### src/rtl/mux4_serializer_pkg.sv
// Shared types and constants for the 4-bit serializer and its select mux.
package mux4_serializer_pkg;

  localparam int unsigned SEL_W = 2;

  typedef enum logic [0:0] {
    IDLE,
    SHIFT
  } state_e;

  // Dwell counter width: max(1, clog2(dwell)).
  function automatic int unsigned cnt_width(input int unsigned dwell);
    return (dwell <= 2) ? 1 : $clog2(dwell);
  endfunction

endpackage

### src/rtl/mux4_serializer_mux4_1.sv
// Combinational 4:1 bit mux; {s1,s0} selects i0..i3.
module mux4_1 (
  input  logic i0,
  input  logic i1,
  input  logic i2,
  input  logic i3,
  input  logic s0,
  input  logic s1,
  output logic out
);

  always_comb begin
    out = 1'b0;
    unique case ({s1, s0})
      2'd0: out = i0;
      2'd1: out = i1;
      2'd2: out = i2;
      2'd3: out = i3;
    endcase
  end

endmodule

### src/rtl/mux4_serializer.sv
// Captures a 4-bit word on a ready/valid handshake and shifts it out one bit per
// DWELL accepted beats, driving the select of a 4:1 mux from a shadow register.
module mux4_serializer
  import mux4_serializer_pkg::*;
#(
  parameter int unsigned DWELL     = 1,
  parameter bit          MSB_FIRST = 1'b0
) (
  input  logic clk,
  input  logic rst_n,
  input  logic i0,
  input  logic i1,
  input  logic i2,
  input  logic i3,
  input  logic in_valid,
  output logic in_ready,
  output logic out,
  output logic s0,
  output logic s1,
  output logic out_valid,
  input  logic out_ready,
  output logic last,
  output logic busy
);

  localparam int unsigned      CntW     = cnt_width(DWELL);
  localparam logic [CntW-1:0]  CntMax   = CntW'(DWELL - 1);
  localparam logic [SEL_W-1:0] SelFirst = MSB_FIRST ? 2'd3 : 2'd0;
  localparam logic [SEL_W-1:0] SelFinal = MSB_FIRST ? 2'd0 : 2'd3;
  // Adding 3 in a 2-bit field is a decrement.
  localparam logic [SEL_W-1:0] SelStep  = MSB_FIRST ? 2'd3 : 2'd1;

  state_e           state_q;
  logic [3:0]       shadow_q;
  logic [SEL_W-1:0] sel_q;
  logic [CntW-1:0]  cnt_q;

  logic shifting;
  logic dwell_done;
  logic beat;
  logic in_hs;
  logic mux_out;

  assign shifting   = (state_q == SHIFT);
  assign dwell_done = (cnt_q == CntMax);
  assign beat       = shifting && out_ready;
  assign last       = shifting && (sel_q == SelFinal) && dwell_done;
  // The last beat frees the shadow register, so a new word may land in the same cycle.
  assign in_ready   = !shifting || (last && out_ready);
  assign in_hs      = in_valid && in_ready;

  always_ff @(posedge clk or negedge rst_n) begin
    if (!rst_n) begin
      state_q  <= IDLE;
      shadow_q <= '0;
      sel_q    <= '0;
      cnt_q    <= '0;
    end else if (in_hs) begin
      state_q  <= SHIFT;
      shadow_q <= {i3, i2, i1, i0};
      sel_q    <= SelFirst;
      cnt_q    <= '0;
    end else if (beat) begin
      if (!dwell_done) begin
        cnt_q <= cnt_q + CntW'(1);
      end else if (last) begin
        state_q <= IDLE;
        sel_q   <= '0;
        cnt_q   <= '0;
      end else begin
        sel_q <= sel_q + SelStep;
        cnt_q <= '0;
      end
    end
  end

  mux4_1 u_mux (
    .i0  (shadow_q[0]),
    .i1  (shadow_q[1]),
    .i2  (shadow_q[2]),
    .i3  (shadow_q[3]),
    .s0  (sel_q[0]),
    .s1  (sel_q[1]),
    .out (mux_out)
  );

  assign out       = shifting && mux_out;
  assign s0        = sel_q[0];
  assign s1        = sel_q[1];
  assign out_valid = shifting;
  assign busy      = shifting;

endmodule

### config.mk
export PLATFORM = asap7
export DESIGN_NAME = mux4_serializer
export DESIGN_NICKNAME = d
export VERILOG_FILES = /design/src/rtl/mux4_serializer_pkg.sv /design/src/rtl/mux4_serializer_mux4_1.sv /design/src/rtl/mux4_serializer.sv
export SDC_FILE = /design/constraint.sdc
export NUM_CORES = 1
export LEC_CHECK = 0
export BUFFER_PORTS_ARGS = -buffer_cell BUFx4_ASAP7_75t_R
export CORE_UTILIZATION = 34
export CORNER = BC
export CTS_CLUSTER_SIZE = 25
export DETAILED_ROUTE_END_ITERATION = 8
export HOLD_SLACK_MARGIN = 2.0
export PLACE_DENSITY = 0.59
export SETUP_SLACK_MARGIN = 50.0
export SLEW_MARGIN = 20
export SYNTH_ARGS = -nofsm -noshare
export SYNTH_HDL_FRONTEND = slang
export SYNTH_SLANG_ARGS = --single-unit
### constraint.sdc
# times in ps, capacitances in fF
create_clock -name clk -period 240 [get_ports clk]
set_clock_uncertainty 15 [all_clocks]
set_input_delay 36 -clock clk [delete_from_list [all_inputs] [get_ports clk]]
set_output_delay 36 -clock clk [all_outputs]
set_load 0.5 [all_outputs]
==> impl_metrics.sql, run 1 <==
INSERT INTO impl_metrics (metric_group, metric, value, unit) VALUES
('die', 'die_width', '6.274', 'um'),
('setup_path', 'worst_ep_arrival_time', '147', 'ps'),
('synthesis', 'ys_async_sr_fraction', '100.0', '%'),
('detailed_routing', 'm2Wirelength', '49', 'um'),
('grt', 'first_global_vias', '518', ''),
('detailed_routing', 'drt.antenna.violating_nets', '0', ''),
('timing', 'timing.max_slew.rel_slack', '87.52', '%'),
('die', 'dieHeight', '6.274', 'um'),
('detailed_routing', 'dr.max_layer_used', 'M5', ''),
('pwr', 'leakage', '5.832', 'nW'),
('place', 'dpl_cell_area', '8.558', 'sq um'),
('final_layout', 'layout.cells.most_common', 'BUFx4_ASAP7_75t_R', ''),
('timing', 'finalSetupViolCount', '0', ''),
('setup_path', 'critical-path-slowest-cell', 'DFFASRHQNx1_ASAP7_75t_R', ''),
('clock_tree', 'cts_tree', 'done', ''),
('detailed_routing', 'drc_errors', '0', ''),
('setup_path', 'sort_of_element_at_the_end_of_the_critical_path', 'output port', ''),
('die', 'core', '17.06', 'sq um'),
('timing', 'fin_hold_ws', '2.277', 'ps'),
('detailed_routing', 'viasPerCell', '5.000', ''),
('place', 'dpl.hpwl', '94.30', 'um'),
('synthesis', 'post_synth_instance_area', '6.211', 'sq um'),
('setup_path', 'critical_path.max_fanout', '6', ''),
('detailed_routing', 'm3_length', '56', 'um'),
('setup_path', 'cpPeakStageDelay', '42', 'ps'),
('pwr', 'pwr_density_cell', '36560', 'nW/um^2'),
('setup_path', 'crit-reg2reg-launch', 'sel_q[1]', ''),
('final_layout', 'multiInputGateArea', '3.091', 'sq um'),
('detailed_routing', 'detail_route.wirelength', '125', 'um'),
('synthesis', 'synth.distinct_cells', '18', ''),
('detailed_routing', 'detailedRoute.firstPassIterationCount', '2', ''),
('die', 'placement_rows', '15', ''),
('pwr', 'totalPowerFinal', '0.0003747', 'W'),
('min_path', 'hold_path_class', 'in2async', ''),
('grt', 'grt_start_max_net_pins', '8', ''),
('setup_path', 'critPathKind', 'reg2out', ''),
('grt', 'globalRoute.totalOverflow', '0', ''),
('clock_tree', 'clk_pin_slew', '11', 'ps'),
('detailed_routing', 'detailedRoute.firstIterationViolations', '1', ''),
('clock_tree', 'sink_count_of_the_clock_tree', '7', ''),
('die', 'initial_core_util', '36.41', '%'),
('timing', 'post-route-period-util', '82.55', '%'),
('final_layout', 'final_area', '10.25', 'sq um'),
('timing', 'tightest_slew', '39.94', 'ps'),
('detailed_routing', 'detailroute.via_count', '545', ''),
('setup_path', 'cp_data_required_time', '189', 'ps'),
('timing', 'timing.setup.tns', '0', 'ps'),
('final_layout', 'fill_cell_total_of_the_finished_layout', '103', ''),
('outcome', 'outcome', 'complete, no violations', ''),
('setup_path', 'timing.critical_path.cells', 'BUFx6f, NAND2x2, OA211x2, OA21x2, BUFx4f', ''),
('timing', 'slew_violations', '0', ''),
('clock_tree', 'h-tree-depth', '1', ''),
('final_layout', 'post_route_cells_drive_above_1_share', '62.03', '%'),
('final_layout', 'area_growth_syn_to_layout', '65.02', '%'),
('synthesis', 'synthesis.instances', '46', ''),
('setup_path', 'critical_path.startpoint_type', 'flip-flop', ''),
('setup_path', 'critPathLaunch', 'sel_q[1]', ''),
('detailed_routing', 'm4WireLength', '11', 'um'),
('die', 'die_area', '39.36', 'sq um'),
('timing', 'rsz0062_at_grt', 'yes', ''),
('place', 'port_buffers', '14', ''),
('detailed_routing', 'wl_per_cell', '1.147', 'um'),
('timing', 'timing.final.hold_violations', '0', ''),
('synthesis', 'ys.flop_type', 'DFFASRHQNx1_ASAP7_75t_R', ''),
('die', 'number_of_placed_i_o_pins', '15', ''),
('clock_tree', 'cts_root_buffer', 'BUFx2_ASAP7_75t_R', ''),
('job', 'cap_violations', '0', ''),
('synthesis', 'synth_warnings', '1', ''),
('final_layout', 'fin_util', '60.09', '%'),
('place', 'gp_congestion', '0.4712', ''),
('pwr', 'peakVddDrop', '8.608', 'mV');
cells in the mapped netlist (2+ instances only):
library cell / instances / area [sq um]
AO21x1_ASAP7_75t_R: 3 / 0.2624
AND2x2_ASAP7_75t_R: 2 / 0.1750
OA211x2_ASAP7_75t_R: 6 / 0.6998
NAND2x1_ASAP7_75t_R: 6 / 0.5249
INVx2_ASAP7_75t_R: 2 / 0.1166
DFFASRHQNx1_ASAP7_75t_R: 7 / 2.654
AO21x2_ASAP7_75t_R: 4 / 0.4082
INVx1_ASAP7_75t_R: 6 / 0.2624
layout make-up:
class                   count  area share [%]
tie cells                   7           2.987
repair buffers             25           25.60
flip-flops and latches      7           25.89
well taps                  30           8.535
multi-input cells          28           30.16
inverters                   8           3.983
clock buffers               4           2.845
logic make-up after synthesis:
kind of cell | share of synthesized area (%)
simple gates | 16.90
flops | 42.72
compound gates | 27.46
buf+inv | 9.624
other cells | 0.7042
xor+xnor | 2.582
repair_timing:
| action | 4_1_cts | 5_1_grt |
|---|---|---|
| endpoints found under the setup margin | 3 | 4 |
| resized for setup | 4 | 7 |
| hold endpoints to repair | 7 | 0 |
| setup buffers | 9 | 1 |
| pin swaps | 4 | 4 |
| hold buffers | 1 | 0 |
path summary, 6_finish.rpt:
kind	endpoint	cells after the start	slack, ps
max reg2reg	busy	7	75
max	out	5	42
min	shadow_q[2]	2	2
min reg2reg	sel_q[0]	2	53
min in group clk	shadow_q[2]	2	13
max in group asynchronous	sel_q[0]	2	195
critical path, delay by kind of cell, from the launching register on:
family	cells	cell delay [ps]
and+or+nand+nor	1	5
DFF	1	42
AOI/OAI and AO/OA	2	42
buffers and inverters	2	29
per-layer routing:
layer | track usage, % | vias up
M7 | 0 | -
M6 | 0 | 0
M5 | 2.213 | 0
M4 | 2.990 | 11
M3 | 7.250 | 35
M2 | 9.014 | 289
M1 | - | 210
stage by stage:
| stage | instances | setup slack (ps) |
|---|---|---|
| finish | 109 | 41.89 |
| global route | 109 | 39.40 |
| CTS | 108 | 41.27 |
| detailed placement | 94 | 58.75 |
| global placement | 94 | 59.72 |
| floorplan | 52 | 81.77 |
registers in the layout, summed over array words and instances, names as in the netlist:
name      flops
busy          1
sel_q         2
shadow_q      4
report_power, final:
| part | internal, W | switching, W | total (W) |
|---|---|---|---|
| combinational | 0.000165 | 0.0000839 | 0.000249 |
| clock | 0.0000219 | 0.0000160 | 0.0000379 |
| sequential | 0.0000722 | 0.0000160 | 0.0000882 |
| total | 0.000259 | 0.000116 | 0.000375 |
No activity file was read; power rests on OpenSTA's default activity.
==> run 2, diff against run 1 <==
--- a/config.mk
+++ b/config.mk
@@ -5,13 +5,15 @@
 export SDC_FILE = /design/constraint.sdc
 export NUM_CORES = 1
 export LEC_CHECK = 0
+export ABC_AREA = 1
 export BUFFER_PORTS_ARGS = -buffer_cell BUFx4_ASAP7_75t_R
+export CORE_ASPECT_RATIO = 0.8
 export CORE_UTILIZATION = 34
 export CORNER = BC
 export CTS_CLUSTER_SIZE = 25
 export DETAILED_ROUTE_END_ITERATION = 8
 export HOLD_SLACK_MARGIN = 2.0
-export PLACE_DENSITY = 0.59
+export PLACE_DENSITY = 0.6
 export SETUP_SLACK_MARGIN = 50.0
 export SLEW_MARGIN = 20
 export SYNTH_ARGS = -nofsm -noshare
==> constraint.sdc (replaced) <==
# times in ps, capacitances in fF
create_clock -name clk -period 170 [get_ports clk]
set_clock_uncertainty 15 [all_clocks]
set_input_delay 25.5 -clock clk [delete_from_list [all_inputs] [get_ports clk]]
set_output_delay 25.5 -clock clk [all_outputs]
set_load 0.5 [all_outputs]
==> run 2 against run 1 <==
- the flow now finishes with violations (negative setup slack)
- critical path depth stayed put
- worst setup slack lost 58 ps
- via count rose by 3.3%
- register-to-register slack got worse by 83 ps
- sequential share of layout area is 3.2 points lower
- area after synthesis increased by 13%
- wire length up 9.6%
- critical path type unchanged
- synthesized cell count grew 22%
- hold slack improved by 3.6 ps
==> impl_metrics.sql, run 2 <==
INSERT INTO impl_metrics (metric_group, metric, value, unit) VALUES
('clock_tree', 'clk_pin_slew', '11', 'ps'),
('timing', 'period_minus_slack', '185.8', 'ps'),
('final_layout', 'final-instance-count-excl-fill', '122', ''),
('grt', 'grt_first_pass_wirelength', '239', 'um'),
('synthesis', 'synth_warnings', '1', ''),
('synthesis', 'synth_seq_cells', '7', ''),
('final_layout', 'post_route_cells_drive_above_1_share', '48.94', '%'),
('grt', 'first_global_vias', '559', ''),
('detailed_routing', 'viasPerCell', '4.615', ''),
('synthesis', 'syn_avg_cell_area', '0.1255', 'sq um'),
('final_layout', 'diodes', '0', ''),
('detailed_routing', 'detailroute.via_count', '563', ''),
('die', 'placement_rows', '14', ''),
('setup_path', 'sort_of_element_at_the_end_of_the_critical_path', 'output port', ''),
('synthesis', 'post_synth_instance_area', '7.028', 'sq um'),
('final_layout', 'final_area', '11.68', 'sq um'),
('clock_tree', 'sink_count_of_the_clock_tree', '7', ''),
('detailed_routing', 'detailedRoute.firstPassIterationCount', '2', ''),
('die', 'die_area', '42.96', 'sq um'),
('final_layout', 'layout.cells.most_common', 'OAI21x1_ASAP7_75t_R', ''),
('pwr', 'pwr_density_cell', '46520', 'nW/um^2'),
('place', 'place_ws', '4.531', 'ps'),
('grt', 'aggregate_global_route_resource_usage', '4.581', '%'),
('place', 'port_buffers', '14', ''),
('timing', 'slew_violations', '0', ''),
('synthesis', 'synth.distinct_cells', '16', ''),
('die', 'die_width', '7.082', 'um'),
('clock_tree', 'cts_tree', 'done', ''),
('setup_path', 'cpPeakStageDelay', '51', 'ps'),
('setup_path', 'timing.critical_path.cells', 'BUFx3, AO21x1, OAI21x1, AOI21x1, BUFx4f', ''),
('place', 'gp_congestion', '0.4604', ''),
('final_layout', 'largest_reg_flops', '4', ''),
('detailed_routing', 'm3_length', '68', 'um'),
('pwr', 'leakage', '6.588', 'nW'),
('timing', 'finalSetupViolCount', '8', ''),
('timing', 'clock.fmax', '5.383', 'GHz'),
('die', 'initial_core_util', '37.02', '%'),
('setup_path', 'worst_ep_arrival_time', '145', 'ps'),
('synthesis', 'yosys.cell_count.top_type', 'OAI21x1_ASAP7_75t_R', ''),
('synthesis', 'ys.flop_type', 'DFFASRHQNx1_ASAP7_75t_R', ''),
('final_layout', 'nets_final', '103', ''),
('grt', 'globalRoute.totalOverflow', '0', ''),
('clock_tree', 'clkLatencyLatePin', '27', 'ps'),
('synthesis', 'synth_top_cells_by_area', 'DFFASRHQNx1_ASAP7_75t_R (38%), OAI21x1_ASAP7_75t_R (23%), INVx1_ASAP7_75t_R (8.1%), NOR2x2_ASAP7_75t_R (4.1%), AND2x2_ASAP7_75t_R (3.7%)', ''),
('setup_path', 'critical-path-slowest-cell', 'DFFASRHQNx1_ASAP7_75t_R', ''),
('die', 'dieHeight', '6.066', 'um'),
('timing', 'timing.final.hold_violations', '0', ''),
('detailed_routing', 'drt.antenna.violating_nets', '0', ''),
('synthesis', 'share_of_synthesized_area_occupied_by_flip_flops_and_latches', '37.76', '%'),
('place', 'dpl.cell_count', '103', ''),
('clock_tree', 'cts_inserted_buffers', '3', ''),
('timing', 'worst_slack', '-15.77', 'ps'),
('pwr', 'peakVddDrop', '13.51', 'mV'),
('setup_path', 'critPathKind', 'reg2out', ''),
('synthesis', 'yosys.area.top_type_share', '37.76', '%'),
('final_layout', 'mostFrequentLayoutCells', 'OAI21x1_ASAP7_75t_R (14), INVx1_ASAP7_75t_R (10), BUFx2_ASAP7_75t_R (10), BUFx6f_ASAP7_75t_R (10), BUFx3_ASAP7_75t_R (8)', ''),
('detailed_routing', 'm2Wirelength', '51', 'um'),
('detailed_routing', 'wl_per_cell', '1.123', 'um'),
('setup_path', 'crit-reg2reg-launch', 'sel_q[1]', ''),
('setup_path', 'cp_data_required_time', '130', 'ps'),
('detailed_routing', 'detail_route.wirelength', '137', 'um'),
('die', 'number_of_placed_i_o_pins', '15', ''),
('detailed_routing', 'drc_errors', '0', ''),
('timing', 'post-route-period-util', '109.3', '%'),
('clock_tree', 'cts_root_buffer', 'BUFx2_ASAP7_75t_R', ''),
('final_layout', 'registers.top_by_ff_count', 'shadow_q', ''),
('synthesis', 'synth_top_area_cell', 'DFFASRHQNx1_ASAP7_75t_R', ''),
('final_layout', 'fin_util', '61.52', '%'),
('clock_tree', 'maximum_root_to_sink_buffer_count', '2', ''),
('synthesis', 'synthesis.instances', '56', ''),
('final_layout', 'area_growth_syn_to_layout', '66.17', '%'),
('die', 'core', '18.98', 'sq um'),
('timing', 'tightest_slew', '57.17', 'ps'),
('grt', 'grt_start_max_net_pins', '8', ''),
('detailed_routing', 'm4WireLength', '11', 'um'),
('min_path', 'hold_path_class', 'in2async', ''),
('detailed_routing', 'detailedRoute.firstIterationViolations', '3', ''),
('outcome', 'violations', 'negative setup slack', ''),
('setup_path', 'critical_path.max_fanout', '3', ''),
('timing', 'timing.max_slew.rel_slack', '82.13', '%'),
('outcome', 'outcome', 'finished with violations', ''),
('detailed_routing', 'dr.max_layer_used', 'M5', ''),
('synthesis', 'synth.cells.most_frequent', 'OAI21x1_ASAP7_75t_R (14), INVx1_ASAP7_75t_R (13), DFFASRHQNx1_ASAP7_75t_R (7)', ''),
('place', 'dpl.hpwl', '103.2', 'um'),
('setup_path', 'critical_path.startpoint_type', 'flip-flop', ''),
('job', 'cap_violations', '0', ''),
('setup_path', 'critPathLaunch', 'sel_q[1]', ''),
('place', 'dpl_cell_area', '9.390', 'sq um'),
('clock_tree', 'h-tree-depth', '1', ''),
('timing', 'rsz0062_at_grt', 'yes', ''),
('synthesis', 'ys_async_sr_fraction', '100.0', '%');
[run 2: changes by cell type after synthesis, moves of 2 or more]
cell,before,now
INVx2_ASAP7_75t_R,2,0
NOR2x2_ASAP7_75t_R,0,2
OR3x1_ASAP7_75t_R,0,2
AO21x2_ASAP7_75t_R,4,0
AOI21x1_ASAP7_75t_R,0,2
OAI21x1_ASAP7_75t_R,1,14
INVx1_ASAP7_75t_R,6,13
OA211x2_ASAP7_75t_R,6,0
NAND2x1_ASAP7_75t_R,6,2
[run 2: path summary, 6_finish.rpt]
check                           depth (start not counted)          end  slack (ps)
worst max-delay path                                    5          out         -16
worst min-delay path                                    3  shadow_q[0]           6
worst max register to register                          7  shadow_q[1]          -8
worst min register to register                          3  shadow_q[1]          30
max in group asynchronous                               3         busy         122
min in group clk                                        3  shadow_q[3]           7
[run 2: per-layer routing]
layer / vias up / global-route usage [%]
M7: - / 0
M6: 0 / 0
M5: 0 / 2.503
M4: 8 / 2.047
M3: 25 / 9.211
M2: 293 / 8.696
M1: 237 / -
[run 2: cell type report]
cell class	count	area, sq um
Multi-Input combinational cell	30	3.470
Inverter	14	0.7144
Clock buffer	4	0.2916
Sequential cell	7	2.654
Fill cell	110	7.305
Timing Repair Buffer	32	3.426
Tap cell	28	0.8165
Tie cell	7	0.3062
[run 2: power by group]
part	switching [W]	leakage, nW	internal, W
logic	0.000163	5.60	0.000209
clock network	0.0000231	0.174	0.0000310
registers	0.0000186	0.812	0.0000991
[run 2: critical path, delay by kind of cell, from the launching register on]
kind | cells | cell delay (ps)
AO/OA/AOI/OAI | 3 | 33
buffers and inverters | 2 | 34
flip-flops | 1 | 51
[run 2: logic make-up (layout without fill, tap and decap cells)]
logic type,count (synthesis),count (layout),share of synthesized area (%)
compound gates,18,18,29.05
other cells,1,7,0.6224
flops,7,7,37.76
simple gates,12,12,17.63
buf+inv,18,50,14.94
[run 2: stage by stage]
step | hold slack [ps] | setup TNS (ps) | power [W]
floorplan | -6.404 | 0 | 0.0003132
global placement | 14.44 | 0 | 0.0003723
detailed placement | 14.80 | 0 | 0.0003738
CTS | 6.326 | -57.32 | 0.0005417
global route | 5.584 | -99.35 | 0.0005644
finish | 5.846 | -63.23 | 0.0005432
[run 2: timing repair]
item | CTS | global route
hold buffers | 6 | 0
pin swaps | 5 | 2
setup buffers | 9 | 0
resized for setup | 24 | 2
hold endpoints to repair | 11 | 0
setup endpoints to repair | 14 | 14
==> run 3, diff against run 2 <==
--- a/config.mk
+++ b/config.mk
@@ -12,6 +12,7 @@
 export CORNER = BC
 export CTS_CLUSTER_SIZE = 25
 export DETAILED_ROUTE_END_ITERATION = 8
+export GPL_TIMING_DRIVEN = 0
 export HOLD_SLACK_MARGIN = 2.0
 export PLACE_DENSITY = 0.6
 export SETUP_SLACK_MARGIN = 50.0
==> run 3 against run 2 <==
- the run still ends with negative setup slack unresolved
- first-iteration DRC count up 100%
- highest routed layer unchanged
- clock-buffer cell count did not move
- via count rose by 0.36%
- non-clock buffer count up 1
- critical path depth unchanged
- register-to-register slack better by 11 ps
- worst setup slack improved by 3.4 ps
- critical endpoint unchanged
- power decreased by 3.3%
- clock power barely moved
- global-route usage fell by 0.26 points
- sequential share of layout area rose by 0.20 points
==> impl_metrics.sql, run 3 (synthesis results as in run 2) <==
INSERT INTO impl_metrics (metric_group, metric, value, unit) VALUES
('outcome', 'outcome', 'finished with violations', ''),
('outcome', 'violations', 'negative setup slack', ''),
('die', 'initial_core_util', '37.02', '%'),
('setup_path', 'critical_path.startpoint_type', 'flip-flop', ''),
('final_layout', 'fin_util', '60.98', '%'),
('die', 'dieHeight', '6.066', 'um'),
('setup_path', 'timing.critical_path.cells', 'BUFx6f, AND2x4, AO21x1, AOI21x1, BUFx4f', ''),
('setup_path', 'sort_of_element_at_the_end_of_the_critical_path', 'output port', ''),
('detailed_routing', 'detailedRoute.firstIterationViolations', '6', ''),
('clock_tree', 'clkLatencyLatePin', '28', 'ps'),
('clock_tree', 'cts_tree', 'done', ''),
('final_layout', 'multiInputGateArea', '3.397', 'sq um'),
('final_layout', 'final-instance-count-excl-fill', '123', ''),
('setup_path', 'cpPeakStageDelay', '42', 'ps'),
('setup_path', 'worst_ep_arrival_time', '142', 'ps'),
('clock_tree', 'clk_pin_slew', '11', 'ps'),
('timing', 'rsz0062_at_grt', 'yes', ''),
('setup_path', 'crit-reg2reg-launch', 'sel_q[1]', ''),
('setup_path', 'crit_path_end', 'out', ''),
('final_layout', 'diodes', '0', ''),
('timing', 'finalSetupViolCount', '2', ''),
('final_layout', 'area.sequential', '2.654', 'sq um'),
('place', 'dpl.hpwl', '94.80', 'um'),
('grt', 'grt_first_pass_wirelength', '228', 'um'),
('final_layout', 'nets_final', '104', ''),
('grt', 'first_global_vias', '568', ''),
('detailed_routing', 'detailedRoute.firstPassIterationCount', '2', ''),
('timing', 'period_minus_slack', '182.3', 'ps'),
('final_layout', 'layout.cells.most_common', 'OAI21x1_ASAP7_75t_R', ''),
('final_layout', 'mostFrequentLayoutCells', 'OAI21x1_ASAP7_75t_R (14), INVx1_ASAP7_75t_R (11), BUFx3_ASAP7_75t_R (10), BUFx2_ASAP7_75t_R (10)', ''),
('timing', 'post-route-period-util', '107.3', '%'),
('timing', 'fin_hold_ws', '6.056', 'ps'),
('setup_path', 'critPathKind', 'reg2out', ''),
('final_layout', 'area_growth_syn_to_layout', '64.72', '%'),
('detailed_routing', 'drt.antenna.violating_nets', '0', ''),
('setup_path', 'worst_r2r_endpoint', 'sel_q[1]', ''),
('detailed_routing', 'detailroute.via_count', '565', ''),
('detailed_routing', 'drc_errors', '0', ''),
('setup_path', 'family_with_the_most_delay_on_the_worst_path', 'flip-flops', ''),
('timing', 'timing.max_slew.rel_slack', '81.97', '%'),
('setup_path', 'worst-path-buf-inv', '2', ''),
('final_layout', 'fill_cell_total_of_the_finished_layout', '124', ''),
('die', 'die_width', '7.082', 'um'),
('timing', 'tightest_slew', '57.70', 'ps'),
('clock_tree', 'sink_count_of_the_clock_tree', '7', ''),
('clock_tree', 'h-tree-depth', '1', ''),
('place', 'dpl.cell_count', '104', ''),
('timing', 'timing.final.hold_violations', '0', ''),
('grt', 'aggregate_global_route_resource_usage', '4.320', '%'),
('die', 'number_of_placed_i_o_pins', '15', ''),
('setup_path', 'cp_data_required_time', '130', 'ps'),
('grt', 'grt_start_max_net_pins', '8', ''),
('die', 'core', '18.98', 'sq um'),
('pwr', 'pwr_density_cell', '45370', 'nW/um^2'),
('timing', 'slew_violations', '0', ''),
('place', 'gp_congestion', '0.4623', ''),
('setup_path', 'critPathLaunch', 'sel_q[0]', ''),
('setup_path', 'reg2reg_depth', '7', ''),
('setup_path', 'critical-path-slowest-cell', 'DFFASRHQNx1_ASAP7_75t_R', ''),
('die', 'placement_rows', '14', ''),
('place', 'port_buffers', '14', ''),
('final_layout', 'largest_reg_flops', '4', ''),
('detailed_routing', 'detail_route.wirelength', '127', 'um'),
('setup_path', 'critical_path.max_fanout', '5', ''),
('job', 'cap_violations', '0', ''),
('grt', 'globalRoute.totalOverflow', '0', ''),
('die', 'die_area', '42.96', 'sq um'),
('place', 'place_ws', '-2.025', 'ps'),
('timing', 'clock.fmax', '5.484', 'GHz'),
('final_layout', 'post_route_cells_drive_above_1_share', '47.37', '%'),
('clock_tree', 'cts_root_buffer', 'BUFx2_ASAP7_75t_R', ''),
('pwr', 'leakage', '6.757', 'nW'),
('timing', 'worst_slack', '-12.35', 'ps'),
('setup_path', 'regToRegSetupSlack', '3', 'ps'),
('final_layout', 'registers.top_by_ff_count', 'shadow_q', ''),
('detailed_routing', 'wl_per_cell', '1.033', 'um'),
('setup_path', 'worst-path-stages', '5', ''),
('detailed_routing', 'viasPerCell', '4.593', ''),
('pwr', 'peakVddDrop', '14.77', 'mV'),
('clock_tree', 'maximum_root_to_sink_buffer_count', '2', ''),
('min_path', 'hold_path_class', 'in2reg', ''),
('clock_tree', 'cts_inserted_buffers', '3', '');
run 3: cell count changes in the layout (fill, tap and decap cells not counted), sizes merged:
cell	delta
BUF	+1
run 3: report_power, final:
group | switching (W) | total, W | internal, W
registers | 0.0000110 | 0.000110 | 0.0000991
clock network | 0.0000234 | 0.0000543 | 0.0000310
logic | 0.000159 | 0.000361 | 0.000202
total | 0.000194 | 0.000525 | 0.000332
run 3: final cells by class:
| type | count | share of cell area [%] |
|---|---|---|
| Inverter | 14 | 6.045 |
| Clock buffer | 4 | 2.519 |
| Tap cell | 28 | 7.053 |
| Timing Repair Buffer | 29 | 25.44 |
| Sequential cell | 7 | 22.92 |
| Multi-Input combinational cell | 30 | 29.35 |
| Buffer | 4 | 4.030 |
| Tie cell | 7 | 2.645 |
run 3: stage by stage:
step | TNS (ps) | total power (W) | area (sq um)
after floorplan | 0 | 0.0003132 | 7.334
after global placement | -2.175 | 0.0003830 | 9.579
after detailed placement | -2.025 | 0.0003839 | 9.579
after CTS | -19.55 | 0.0005091 | 11.31
after global routing | -38.10 | 0.0005460 | 11.58
final | -18.98 | 0.0005252 | 11.58
run 3: worst min-delay path by stage:
stage / start / to / slack [ps] / cells past startpoint
floorplan: rst_n / busy / -6 / 0
global placement: rst_n / busy / 14 / 1
detailed placement: rst_n / sel_q[1] / 15 / 1
CTS: in_valid / shadow_q[2] / 6 / 3
global route: in_valid / shadow_q[1] / 7 / 3
finish: in_valid / shadow_q[1] / 6 / 3
run 3: routing by layer:
metal / global-route usage [%] / share of wire, % / vias up / wire [um]
M1: - / - / 240 / -
M2: 8.862 / 43 / 290 / 54
M3: 7.740 / 43 / 26 / 54
M4: 2.047 / 9.4 / 9 / 12
M5: 2.711 / 4.7 / 0 / 6
M6: 0 / 0 / 0 / 0
M7: 0 / 0 / - / 0
run 3: repair_timing:
item	CTS	global route
gates cloned	0	0
hold endpoints to repair	11	0
hold buffers	6	0
pin swaps	2	3
setup endpoints to repair	14	14
setup buffers	7	2
resized for setup	18	2
run 3: worst min-delay path, cell delays in order:
cell,delay (ps)
BUFx4_ASAP7_75t_R,17
OAI21x1_ASAP7_75t_R,10
OAI21x1_ASAP7_75t_R,8
